[src/rtl/mem_arb2.sv]
`default_nettype none
// ============================================================================
// Module      : mem_arb2
// Description : Round-robin arbiter sharing one synchronous-read memory port
//               between two requesters, with per-requester burst lock.
// Revision    : 1.0 - initial release
// ============================================================================
module mem_arb2 #(
    parameter int ADDR_W = 10,
    parameter int DATA_W = 8
) (
    input  logic              i_clk,
    input  logic              i_nrst,
    input  logic              i_req0,
    input  logic              i_req1,
    input  logic              i_we0,
    input  logic              i_we1,
    input  logic              i_lock0,
    input  logic              i_lock1,
    input  logic [ADDR_W-1:0] i_addr0,
    input  logic [ADDR_W-1:0] i_addr1,
    input  logic [DATA_W-1:0] i_wdata0,
    input  logic [DATA_W-1:0] i_wdata1,
    output logic              o_gnt0,
    output logic              o_gnt1,
    output logic              o_rvalid0,
    output logic              o_rvalid1,
    output logic [DATA_W-1:0] o_rdata,
    output logic [ADDR_W-1:0] o_mem_addr,
    output logic              o_mem_we,
    output logic [DATA_W-1:0] o_mem_wdata,
    input  logic [DATA_W-1:0] i_mem_rdata,
    output logic              o_locked
);

    localparam logic [1:0] c_IDLE  = 2'd0;
    localparam logic [1:0] c_LOCK0 = 2'd1;
    localparam logic [1:0] c_LOCK1 = 2'd2;

    logic [1:0]        r_state;
    logic [1:0]        w_state_nxt;
    logic              r_last;
    logic              r_rvalid0;
    logic              r_rvalid1;
    logic              w_gnt0;
    logic              w_gnt1;
    logic [ADDR_W-1:0] w_mem_addr;
    logic              w_mem_we;
    logic [DATA_W-1:0] w_mem_wdata;

    always_ff @(posedge i_clk) begin
        if (!i_nrst) begin
            r_state   <= c_IDLE;
            r_last    <= 1'b1;
            r_rvalid0 <= 1'b0;
            r_rvalid1 <= 1'b0;
        end else begin
            r_state   <= w_state_nxt;
            r_rvalid0 <= w_gnt0 & ~i_we0;
            r_rvalid1 <= w_gnt1 & ~i_we1;
            if (w_gnt0) begin
                r_last <= 1'b0;
            end else if (w_gnt1) begin
                r_last <= 1'b1;
            end
        end
    end

    // Grant and lock transitions; nothing is granted while reset is held.
    always_comb begin
        w_gnt0      = 1'b0;
        w_gnt1      = 1'b0;
        w_state_nxt = ((r_state == c_LOCK0) || (r_state == c_LOCK1)) ? r_state : c_IDLE;
        if (i_nrst) begin
            case (r_state)
                c_LOCK0: w_gnt0 = i_req0;
                c_LOCK1: w_gnt1 = i_req1;
                default: begin
                    if (i_req0 && i_req1) begin
                        w_gnt0 = r_last;
                        w_gnt1 = ~r_last;
                    end else begin
                        w_gnt0 = i_req0;
                        w_gnt1 = i_req1;
                    end
                end
            endcase
            if (w_gnt0) begin
                w_state_nxt = i_lock0 ? c_LOCK0 : c_IDLE;
            end else if (w_gnt1) begin
                w_state_nxt = i_lock1 ? c_LOCK1 : c_IDLE;
            end
        end
    end

    always_comb begin
        w_mem_addr  = '0;
        w_mem_we    = 1'b0;
        w_mem_wdata = '0;
        if (w_gnt0) begin
            w_mem_addr  = i_addr0;
            w_mem_we    = i_we0;
            w_mem_wdata = i_wdata0;
        end else if (w_gnt1) begin
            w_mem_addr  = i_addr1;
            w_mem_we    = i_we1;
            w_mem_wdata = i_wdata1;
        end
    end

    assign o_gnt0      = w_gnt0;
    assign o_gnt1      = w_gnt1;
    // A reset arriving with a read in flight hides the pending strobe at once.
    assign o_rvalid0   = r_rvalid0 & i_nrst;
    assign o_rvalid1   = r_rvalid1 & i_nrst;
    assign o_rdata     = i_mem_rdata;
    assign o_mem_addr  = w_mem_addr;
    assign o_mem_we    = w_mem_we;
    assign o_mem_wdata = w_mem_wdata;
    assign o_locked    = (r_state != c_IDLE);

endmodule
`default_nettype wire

[config.mk]
export PLATFORM = ihp-sg13g2
export DESIGN_NAME = mem_arb2
export DESIGN_NICKNAME = d
export VERILOG_FILES = /design/src/rtl/mem_arb2.sv
export SDC_FILE = /design/constraint.sdc
export NUM_CORES = 1
export LEC_CHECK = 0
export BUFFER_PORTS_ARGS = -buffer_cell sg13g2_buf_4
export CAP_MARGIN = 25
export CORE_AREA = 20 20 83 86
export CTS_CLUSTER_DIAMETER = 200
export DETAILED_ROUTE_END_ITERATION = 8
export DIE_AREA = 0 0 103 106
export PLACE_DENSITY = 0.79
export SLEW_MARGIN = 20
export SYNTH_ARGS = -nofsm -noshare
export SYNTH_HDL_FRONTEND = slang
export SYNTH_SLANG_ARGS = --single-unit
export TNS_END_PERCENT = 30
[constraint.sdc]
create_clock -name i_clk -period 1.7 [get_ports i_clk]
set_clock_uncertainty 0.15 [all_clocks]
set_input_delay 0.17 -clock i_clk [delete_from_list [all_inputs] [get_ports i_clk]]
set_output_delay 0.17 -clock i_clk [all_outputs]
set_load 0.05 [all_outputs]
# [Yosys cells after proc, flatten, opt, wreduce, memory -nomap -nowiden]
# Index checks and enable logic that the tools add are counted.
[word_totals] regBits=5 out_inout_bits=32
[op_classes] n_eq_ne=3 muxes=21 bitwise_logic=7 reduce_logical=4
[ops] operator="$mux 10" count=2
[ops] operator="$mux 8" count=2
[ops] operator="$mux 1" count=11
[ops] operator="$mux 2" count=4
[ops] operator="$and 1x1->1" count=4
[ops] operator="$pmux 1 s2" count=2
[ops] operator="$reduce_bool 2->1" count=2
[ops] operator="$ne 3x1->1 const B" count=1
[ops] operator="$not 1->1" count=3
[ops] operator="$eq 2x1->1 const B" count=1
[ops] operator="$eq 2x2->1 const B" count=1
[ops] operator="$logic_and 1x1->1" count=1
[ops] operator="$logic_or 1x1->1" count=1

# [Depth between registers and ports, before layout]
# Gate-level depths: netlist of the first run.
[logic_depth] word_depth=7 ltp_mapped=6

# [Worst setup path before layout of the first run]
# OpenSTA, ideal clock, no wires.
[synth_path] path_kind="register to output" startpoint="register r_last" endpoint="output port o_mem_addr[1]" arrival_time_ps=959 setup_slack_ps=421 path_stages_with_launch=6 n_path_buf=1 cell_sequence="dfrbpq_1 nand2b_1 o21ai_1 a21oi_1 buf_2 a21o_1"
[synth_rtl] item="from (decl)" line="42" text="logic r_last;"
[synth_rtl] item="from (signal assigned)" line="54" text="r_last <= 1'b1;"
[synth_rtl] item="from (signal assigned)" line="62" text="r_last <= 1'b0;"
[synth_rtl] item="from (signal assigned)" line="64" text="r_last <= 1'b1;"
[synth_rtl] item="$mux 1" line="79" text="if (i_req0 && i_req1) begin"
[synth_rtl] item="$pmux 1 s2" line="75" text="case (r_state)"
[synth_rtl] item="$mux 1 (2 in a row)" line="74" text="if (i_nrst) begin"
[synth_rtl] item="named net o_gnt0" line="24" text="output logic o_gnt0,"
[synth_rtl] item="$mux 10" line="100" text="if (w_gnt0) begin"
[synth_rtl] item="to (decl)" line="29" text="output logic [ADDR_W-1:0] o_mem_addr,"
# The timed path passes the listed nets, and every way through them passes these cells. The select of a mux whose other input is x is not followed.

# [Final worst setup path of the first run]
[layout_path] startpoint="register r_last" endpoint="output port o_mem_we"
[layout_between] elab_chain_cells=7
[layout_lines] item="$not 1->1" line="81" text="w_gnt1 = ~r_last;"
[layout_lines] item="$mux 1" line="79"
[layout_lines] item="$pmux 1 s2" line="75"
[layout_lines] item="$mux 1 (2 in a row)" line="74"
[layout_lines] item="$mux 1" line="104" text="end else if (w_gnt1) begin"
[layout_lines] item="$mux 1 *" line="100"
[layout_lines] item="to (decl)" line="30" text="output logic o_mem_we,"
# Every way passes the cells marked *; elsewhere a longest branch is shown, timed or not. The select of a mux whose other input is x is not followed.

==> results of run 1 <==
[flip-flops by register name, summed over array words and instances (netlist names)]
register / count
r_last: 1
r_rvalid0: 1
r_state: 2
r_rvalid1: 1
[final cells by class]
| cell class | instances | area, um^2 | area share (%) |
|---|---|---|---|
| repair buffers | 75 | 1050 | 48.2 |
| multi-input cells | 71 | 691 | 31.9 |
| flip-flops and latches | 5 | 245 | 11.3 |
| inverters | 22 | 120 | 5.52 |
| tie cells | 5 | 36.3 | 1.67 |
| clock buffers | 3 | 27.2 | 1.25 |
| clock inverters | 1 | 5.44 | 0.251 |
[cell usage in the layout, fill, tap and decap left out, drive strengths merged]
master,instances
a21o,20
a21oi,4
a221oi,1
a22oi,2
and2,5
and3,1
and4,1
buf,77
dfrbpq,5
dlygate4sd3,1
inv,23
nand2,5
nand2b,2
nand3,1
nor2,22
nor2b,3
o21ai,4
tiehi,5
[power by group]
part           switching (mW)  total [mW]  internal (mW)
registers             0.00483       0.173          0.168
logic                   0.141       0.266          0.125
clock network          0.0295      0.0659         0.0363
[cell families (layout without fill, tap and decap cells)]
| kind of cell | Yosys count | in the layout | synth area share (%) |
|---|---|---|---|
| buffers and inverters | 35 | 101 | 22.1 |
| other | 1 | 5 | 0.602 |
| AND/OR/NAND/NOR | 40 | 40 | 26.8 |
| AO/OA/AOI/OAI | 31 | 31 | 30.1 |
| flip-flops | 5 | 5 | 20.3 |
[worst register-to-register path: cells and delay by family, from the launching register on]
kind / cells / stage delay, ns
and+or+nand+nor: 2 / 0.27
DFF: 1 / 0.23
AOI/OAI and AO/OA: 2 / 0.21
buffers and inverters: 1 / 0.19
[per-layer routing]
metal | part of all wire, % | up-vias
Metal5 | 0 | -
Metal4 | 0.36 | 0
Metal3 | 44 | 6
Metal2 | 56 | 350
Metal1 | - | 479
[through the flow]
step,instance area (um^2),utilization (%)
4_1_cts,2150,56.9
2_1_floorplan,1230,-
5_1_grt,2170,57.5
6_report,2170,57.5
3_3_place_gp,2110,55.8
3_5_place_dp,2110,56.0
[what timing repair did]
action | 4_1_cts | 5_1_grt
endpoints found under the hold margin | 0 | 1
setup endpoints to repair | 0 | 8
resized for setup | 0 | 2
hold buffers | 0 | 1
[final timing paths]
check / end / cells past startpoint
max reg2reg: r_rvalid0 / 5
min reg2reg: r_last / 2
max: o_mem_we / 7
min: r_rvalid1 / 2
==> implementation parameters, run 1 <==
Parameter                              Value

Yosys
  Cell types with the largest area share after synthesis    sg13g2_a21o_1, sg13g2_dfrbpq_1, sg13g2_nor2_1, sg13g2_inv_1, sg13g2_buf_8
  Proportion of synthesized chip area in sequential cells    between 20% and 30%
  Post-Synthesis Cell Area    around 1200 um^2
  Synthesis Warnings    1
  Gate Count Post-Synth    approximately 110
  Most frequent cells after synthesis    sg13g2_inv_1, sg13g2_nor2_1, sg13g2_a21o_1, sg13g2_buf_1
  Distinct cell type count of the synthesized netlist    19
  Dominant synthesized flop cell    sg13g2_dfrbpq_1
  Area share of the leading cell type in the synthesized netlist    between 20% and 30%
  Mean cell area of the mapped netlist    ~11 um^2
  Post-synthesis sequential element count    5
  Top cell type by total area after synthesis    sg13g2_a21o_1

Timing
  Slew of the pin with the lowest slew margin    around 0.16 ns
  Final-report setup violation count    0
  Endpoints failing hold    0
  Final worst path period share    between 90% and 100%
  Worst max-slew margin expressed relative to the limit    93.5%
  Pins over their fanout limit    0
  RSZ-0062 raised after global routing    false
  Final worst hold slack    roughly 0.01 ns
  Minimum clock period after layout    around 1.6 ns
  Max Transition Viols Final    0
  Final setup TNS    0 ns
  Final Worst Setup Slack    between 0.1 and 0.15 ns
  Fmax    around 0.64 GHz

Route
  Number of antenna-violating nets in the routed design    0
  Total wire length after detailed routing    4170 um
  Routed via count    ~840
  Metal3 WL    between 1500 and 2000 um
  Vias per cell    4.59
  WL/cell    22.9 um
  Drt first pass iters    3
  Amount of wire on Metal4 after detailed routing    approximately 15 um
  Drt first-iter violations    52
  # DRC    0
  Detailed-routing wirelength on Metal2    2330 um

GRT
  Largest net degree at the start of global routing    9
  GRT Resource Usage Total    under 10%
  Initial antenna violation count    0
  Vias in the first global route    roughly 930
  GR Metal2 Demand/Resource    between 10% and 20%
  Total congestion overflow    0
  Busiest grt layer    Metal2
  Metal3 layer usage reported by global route    under 10%
  Global-route wire length before repair    roughly 6400 um
  Global Route Metal4 Usage    less than 1%

Finish
  Final standard cell count with taps included and fillers excluded    between 150 and 200
  Final antenna diode count    0
  Fraction of final layout cells sized beyond drive strength 1    between 40 and 50%
  Layout Area Growth over Synthesis    80.1%
  Count of filler cells inserted in the layout    between 200 and 250
  Net count of the finished layout    235

CTS
  Post-CTS setup repair buffer count    0
  H-tree Lvls    1
  Clock slew at the register clock pins of the worst setup and hold paths    roughly 0.040 ns
  Clock latency of the later-clocked register in the worst-skew pair    ~0.14 ns
  Max Root-Sink Buffers    2
  CTS sink cnt    5
  TritonCTS clock tree    built
  Cts bufs inserted    3
  CTS Root Cell    sg13g2_buf_2

Worst setup path
  Reg2reg setup slack    0.54 ns
  First element of the critical path    r_last
  WS Path Type    reg2out
  Endpoint required time on the critical path    around 1.4 ns
  Family of cells with the greatest summed delay on the critical path    compound AO/OA/AOI/OAI gates
  Data arrival time of the critical path    approximately 1.2 ns
  Element type at the critical path end    output pin
  Worst-path fanout max    8
  Longest individual stage delay on the worst path    0.22 ns
  R2R Path Start    r_last
  Total buffers and inverters traversed by the critical path    3
  Cell with the biggest individual delay on the critical path    sg13g2_dfrbpq_1
  Critical Path Most Common Cell    sg13g2_buf_2
  Ordered cell list for the critical path    nand2b_1 > o21ai_1 > a21oi_2 > buf_2 > buf_2 > a21o_1 > buf_4
  Type of element launching the critical path    flip-flop

Place
  Number of buffers inserted by port buffering    67
  Total placed cells including tap cells    ~180
  Worst setup slack before clock tree synthesis    0.200 ns
  Gpl congestion    around 0.6
  HPWL after DPL    3740 um

Power
  Power density of the placed cells    between 200 and 250 nW/um^2
  Largest vdd supply drop    1.88 mV
  Leakage dissipation    118 nW
  Design Power    about 500 uW

Floorplan
  Core Footprint    between 3000 and 4000 um^2
  Effective utilization at floorplan    about a third
  Die height    106 um
  Number of I/O pins    84
  Num rows    16
  Die W    a little over 100 um
  Number of well taps    0
  Total die area    ~11,000 um^2

Worst hold path
  Launch point of the worst hold path    i_we1
  Worst min-delay path class    in2reg

Run
  Maxcap violations    0

Outcome
  Run status    completed
(Power assumes the default switching activity.)
==> inputs of run 2 (changes only) <==
- CELL_PAD_IN_SITES_DETAIL_PLACEMENT: unset -> 2
- CELL_PAD_IN_SITES_GLOBAL_PLACEMENT: unset -> 2
- CORE_AREA: 20 20 83 86 -> unset
- CORE_ASPECT_RATIO: unset -> 0.8
- CORE_MARGIN: unset -> 20
- CORE_UTILIZATION: unset -> 18
- DIE_AREA: 0 0 103 106 -> unset
- PLACE_DENSITY: 0.79 -> 0.95
==> implementation parameters, run 2 (same netlist as run 1, synthesis figures left out) <==
Parameter                              Value

Outcome
  Run status    completed

Finish
  Layout Area Growth over Synthesis    80.7%
  Utilization after layout    35.1% (-22 points)
  Register bank with the most flops    r_state
  Leading cell types in the layout, fill and taps excluded    sg13g2_buf_4, sg13g2_inv_1, sg13g2_nor2_1
  Net count of the finished layout    235 (unchanged)
  Fraction of final layout cells sized beyond drive strength 1    39.0% (-1.6 points)
  Most frequent standard cell in the layout excluding fill and tap cells    sg13g2_buf_4
  Largest register FFs    2 (unchanged)
  Final antenna diode count    0 (unchanged)

Route
  Vias per cell    4.52 (-1.6%)
  Drt first-iter violations    14 (-73%)
  Metal3 WL    2530 um (+39%)
  Amount of wire on Metal4 after detailed routing    0 um (-100%)
  Drt first pass iters    3 (unchanged)
  Routed via count    822 (-1.6%)
  Number of antenna-violating nets in the routed design    0 (unchanged)
  Total wire length after detailed routing    4720 um (+13%)
  # DRC    0 (unchanged)
  Detailed-routing wirelength on Metal2    2190 um (-6.1%)
  WL/cell    25.9 um (+13%)

Timing
  Endpoints failing hold    0 (unchanged)
  Minimum clock period after layout    1.57 ns (+0.0108 ns)
  Pins over their fanout limit    0 (unchanged)
  Max Transition Viols Final    0 (unchanged)
  Final worst path period share    92.4% (+0.63 points)
  Fmax    0.636 GHz (-0.69%)
  Final-report setup violation count    0 (unchanged)
  Slew of the pin with the lowest slew margin    0.214 ns (+0.0502 ns)
  Worst max-slew margin expressed relative to the limit    91.5% (-2.0 points)
  Final setup TNS    0 ns (unchanged)
  RSZ-0062 raised after global routing    false

Floorplan
  Total die area    14,900 um^2 (+36%)
  Die W    131 um (+28%)
  Effective utilization at floorplan    19.4% (-13 points)
  Number of I/O pins    84 (unchanged)
  Core Footprint    6210 um^2 (+64%)
  Die height    113 um (+6.8%)
  Number of well taps    0 (unchanged)
  Num rows    18 (+2)

CTS
  TritonCTS clock tree    built
  CTS Root Cell    sg13g2_buf_4
  Clock latency of the later-clocked register in the worst-skew pair    0.16 ns (+0.02 ns)
  Max Root-Sink Buffers    2 (unchanged)
  Post-CTS setup repair buffer count    0 (unchanged)
  CTS sink cnt    5 (unchanged)
  H-tree Lvls    1 (unchanged)
  Clock slew at the register clock pins of the worst setup and hold paths    0.03 ns (about the same)
  Cts bufs inserted    3 (unchanged)

Worst setup path
  Reg2reg setup slack    0.53 ns (about the same)
  Data arrival time of the critical path    1.25 ns (about the same)
  Critical Path Most Common Cell    sg13g2_buf_1
  WS Path Type    reg2out
  Cell with the biggest individual delay on the critical path    sg13g2_dfrbpq_1
  Endpoint required time on the critical path    1.38 ns (about the same)
  Worst-path fanout max    6 (-2)
  Element type at the critical path end    output pin
  Ordered cell list for the critical path    buf_1 > a21oi_1 > a22oi_1 > buf_1 > nor2_1 > a21o_1 > buf_4
  Type of element launching the critical path    flip-flop
  Longest individual stage delay on the worst path    0.21 ns (about the same)

GRT
  Largest net degree at the start of global routing    9 (unchanged)
  Initial antenna violation count    0 (unchanged)
  Total congestion overflow    0 (unchanged)
  Vias in the first global route    970 (+4.5%)
  GRT Resource Usage Total    4.46% (-0.98 points)
  Global-route wire length before repair    7050 um (+10%)

Power
  Power density of the placed cells    247 nW/um^2 (+6.4%)
  Design Power    538 uW (+6.7%)
  Leakage dissipation    264 nW (+120%)
  Largest vdd supply drop    1.24 mV (-34%)

Worst hold path
  Worst min-delay path class    in2reg

Place
  Gpl congestion    0.608 (+1.3%)
  HPWL after DPL    4350 um (+16%)
  Number of buffers inserted by port buffering    67 (unchanged)

Run
  Maxcap violations    0 (unchanged)
run 2: changes by cell type in the layout (fill, tap and decap cells not counted):
cell / before / now
sg13g2_buf_2: 6 / 1
sg13g2_buf_4: 67 / 70
sg13g2_buf_1: 4 / 6
sg13g2_a21oi_1: 3 / 4
sg13g2_a21oi_2: 1 / 0
run 2: worst paths after layout:
| kind | start | to | cells past startpoint |
|---|---|---|---|
| max | r_state[0] | o_mem_wdata[3] | 7 |
| min | i_we0 | r_rvalid0 | 2 |
| max reg2reg | r_last | r_rvalid0 | 5 |
| min reg2reg | r_state[1] | r_last | 2 |
run 2: power breakdown:
part	internal [mW]	total [mW]	switching (mW)
clock network	0.0660	0.0988	0.0326
registers	0.168	0.174	0.00586
logic	0.124	0.266	0.142
run 2: layout make-up:
type / count / area, um^2
Multi-Input combinational cell: 71 / 686
Inverter: 22 / 120
Sequential cell: 5 / 245
Clock inverter: 1 / 5.44
Timing Repair Buffer: 75 / 1040
Fill cell: 460 / 4030
Clock buffer: 3 / 43.5
Tie cell: 5 / 36.3
run 2: routing by layer:
layer	up-vias	share of wire (%)	global-route usage, %
Metal5	-	0	0
Metal4	0	0	0
Metal3	0	54	8.63
Metal2	342	46	9.23
Metal1	480	-	-
run 2: stage by stage:
| step | hold WS, ns | setup WS (ns) | cell area, um^2 | instances |
|---|---|---|---|---|
| finish | 0.00586 | 0.129 | 2180 | 182 |
| global route | 0.0107 | 0.00282 | 2180 | 182 |
| CTS | 0.00641 | 0.0844 | 2180 | 182 |
| detailed placement | 0.160 | 0.264 | 2110 | 177 |
| global placement | 0.154 | 0.330 | 2110 | 177 |
| floorplan | 0.0728 | 0.421 | 1230 | 116 |
run 2: critical path: cells and delay by family (launching register included):
| kind | cells | cell delay (ns) |
|---|---|---|
| AOI/OAI and AO/OA | 3 | 0.38 |
| DFF | 1 | 0.21 |
| buffers and inverters | 3 | 0.44 |
| and+or+nand+nor | 1 | 0.06 |
run 2: what timing repair did:
item	4_1_cts	5_1_grt
endpoints found under the hold margin	1	0
gates resized for setup	0	1
endpoints found under the setup margin	0	6
hold buffers	1	0
==> inputs of run 3 (changes only) <==
- HOLD_SLACK_MARGIN: unset -> 0.02
==> implementation parameters, run 3 (same netlist as run 1, synthesis figures left out) <==
Parameter                              Value

Outcome
  Run status    completed

Power
  Largest vdd supply drop    1.24 mV (about the same)
  Leakage dissipation    263 nW (-0.30%)
  Power density of the placed cells    246 nW/um^2 (-0.35%)

CTS
  CTS Root Cell    sg13g2_buf_4
  H-tree Lvls    1 (unchanged)
  Clock latency of the later-clocked register in the worst-skew pair    0.16 ns (about the same)
  Post-CTS setup repair buffer count    0 (unchanged)
  Max Root-Sink Buffers    2 (unchanged)
  TritonCTS clock tree    built
  Cts bufs inserted    3 (unchanged)
  CTS sink cnt    5 (unchanged)
  Clock slew at the register clock pins of the worst setup and hold paths    0.03 ns (about the same)

Finish
  Register bank with the most flops    r_state
  Fraction of final layout cells sized beyond drive strength 1    38.8% (-0.21 points)
  Most frequent standard cell in the layout excluding fill and tap cells    sg13g2_buf_4
  Final antenna diode count    0 (unchanged)
  Leading cell types in the layout, fill and taps excluded    sg13g2_buf_4, sg13g2_inv_1, sg13g2_nor2_1
  Design Area, Final    2190 um^2 (+0.75%)
  Net count of the finished layout    236 (+0.43%)
  Largest register FFs    2 (unchanged)
  Layout Area Growth over Synthesis    82.1%
  Count of filler cells inserted in the layout    460 (unchanged)

Floorplan
  Core Footprint    6210 um^2 (unchanged)
  Effective utilization at floorplan    19.4% (unchanged)
  Number of well taps    0 (unchanged)
  Num rows    18 (unchanged)
  Die W    131 um (unchanged)
  Number of I/O pins    84 (unchanged)
  Die height    113 um (unchanged)
  Total die area    14,900 um^2 (unchanged)

Worst setup path
  Critical Path Most Common Cell    sg13g2_buf_1
  Element type at the critical path end    output pin
  Endpoint required time on the critical path    1.38 ns (about the same)
  Total buffers and inverters traversed by the critical path    3 (unchanged)
  Data arrival time of the critical path    1.25 ns (about the same)
  Longest individual stage delay on the worst path    0.21 ns (about the same)
  Ordered cell list for the critical path    buf_1 > a21oi_1 > a22oi_1 > buf_1 > nor2_1 > a21o_1 > buf_4
  Family of cells with the greatest summed delay on the critical path    buffers and inverters
  First element of the critical path    r_state[0]
  WS Path Type    reg2out
  Worst-path fanout max    6 (unchanged)
  Type of element launching the critical path    flip-flop
  R2R Path Start    r_last
  Cell with the biggest individual delay on the critical path    sg13g2_dfrbpq_1

Route
  Drt first pass iters    3 (unchanged)
  # DRC    0 (unchanged)
  Drt first-iter violations    12 (-2)
  Routed via count    822 (unchanged)
  Vias per cell    4.49 (-0.55%)
  Number of antenna-violating nets in the routed design    0 (unchanged)
  Total wire length after detailed routing    4770 um (+1.2%)
  WL/cell    26.1 um (+0.61%)

GRT
  GRT Resource Usage Total    4.52% (+0.062 points)
  Largest net degree at the start of global routing    9 (unchanged)
  Initial antenna violation count    0 (unchanged)
  Global-route wire length before repair    7160 um (+1.5%)
  Vias in the first global route    980 (+1.0%)
  Total congestion overflow    0 (unchanged)

Timing
  RSZ-0062 raised after global routing    false
  Max Transition Viols Final    0 (unchanged)
  Fmax    0.636 GHz (unchanged)
  Final setup TNS    0 ns (unchanged)
  Final-report setup violation count    0 (unchanged)
  Endpoints failing hold    0 (unchanged)
  Minimum clock period after layout    1.57 ns (unchanged)
  Pins over their fanout limit    0 (unchanged)
  Final worst path period share    92.4% (unchanged)
  Worst max-slew margin expressed relative to the limit    91.5% (unchanged)
  Slew of the pin with the lowest slew margin    0.214 ns (unchanged)

Place
  Number of buffers inserted by port buffering    67 (unchanged)
  Gpl congestion    0.608 (unchanged)
  Placed standard-cell area    2110 um^2 (unchanged)
  HPWL after DPL    4350 um (unchanged)

Worst hold path
  Launch point of the worst hold path    i_nrst
  Worst min-delay path class    in2reg

Run
  Maxcap violations    0 (unchanged)
[run 3: metal layers]
metal	track usage [%]	vias to the layer above	wire length, um
Metal4	0	0	0
Metal3	8.67	0	2540
Metal1	-	482	-
Metal2	9.46	340	2240
Metal5	0	-	0
[run 3: per-stage QoR]
step,std cells,power (mW),hold WS [ns],setup WS (ns),util (%)
after global routing,183,0.572,0.0320,0.00282,35.4
final,183,0.541,0.0269,0.129,35.4
after CTS,183,0.546,0.0303,0.0844,35.3
after floorplan,116,0.341,0.0728,0.421,-
after global placement,177,0.437,0.154,0.330,34.0
after detailed placement,177,0.442,0.160,0.264,34.0
[run 3: report_power, final]
| part | switching [mW] | internal, mW |
|---|---|---|
| combinational | 0.143 | 0.125 |
| sequential | 0.00586 | 0.168 |
| clock | 0.0326 | 0.0660 |
[run 3: path summary, 6_finish.rpt]
path / endpoint / slack (ns) / cells past startpoint
setup reg to reg: r_rvalid0 / 0.53 / 5
setup / recovery: o_mem_wdata[3] / 0.13 / 7
hold / removal: r_last / 0.03 / 2
hold reg to reg: r_last / 0.25 / 2
[run 3: final cells by class]
type | count | area (um^2) | area share [%]
clock inverters | 1 | 5.44 | 0.248
repair buffers | 76 | 1060 | 48.2
inverters | 22 | 120 | 5.46
flip-flops and latches | 5 | 245 | 11.2
tie cells | 5 | 36.3 | 1.65
multi-input cells | 71 | 686 | 31.3
clock buffers | 3 | 43.5 | 1.99
[run 3: worst reg2reg max path, stage by stage, from the launching register on]
cell	delay, ns
sg13g2_dfrbpq_1	0.23
sg13g2_nand2b_1	0.14
sg13g2_o21ai_1	0.08
sg13g2_a21oi_1	0.14
sg13g2_buf_1	0.16
sg13g2_nor2b_1	0.14
[run 3: timing repair]
action,4_1_cts,5_1_grt
hold endpoints to repair,2,0
endpoints found under the setup margin,0,6
gates resized for setup,0,1
hold buffers,2,0
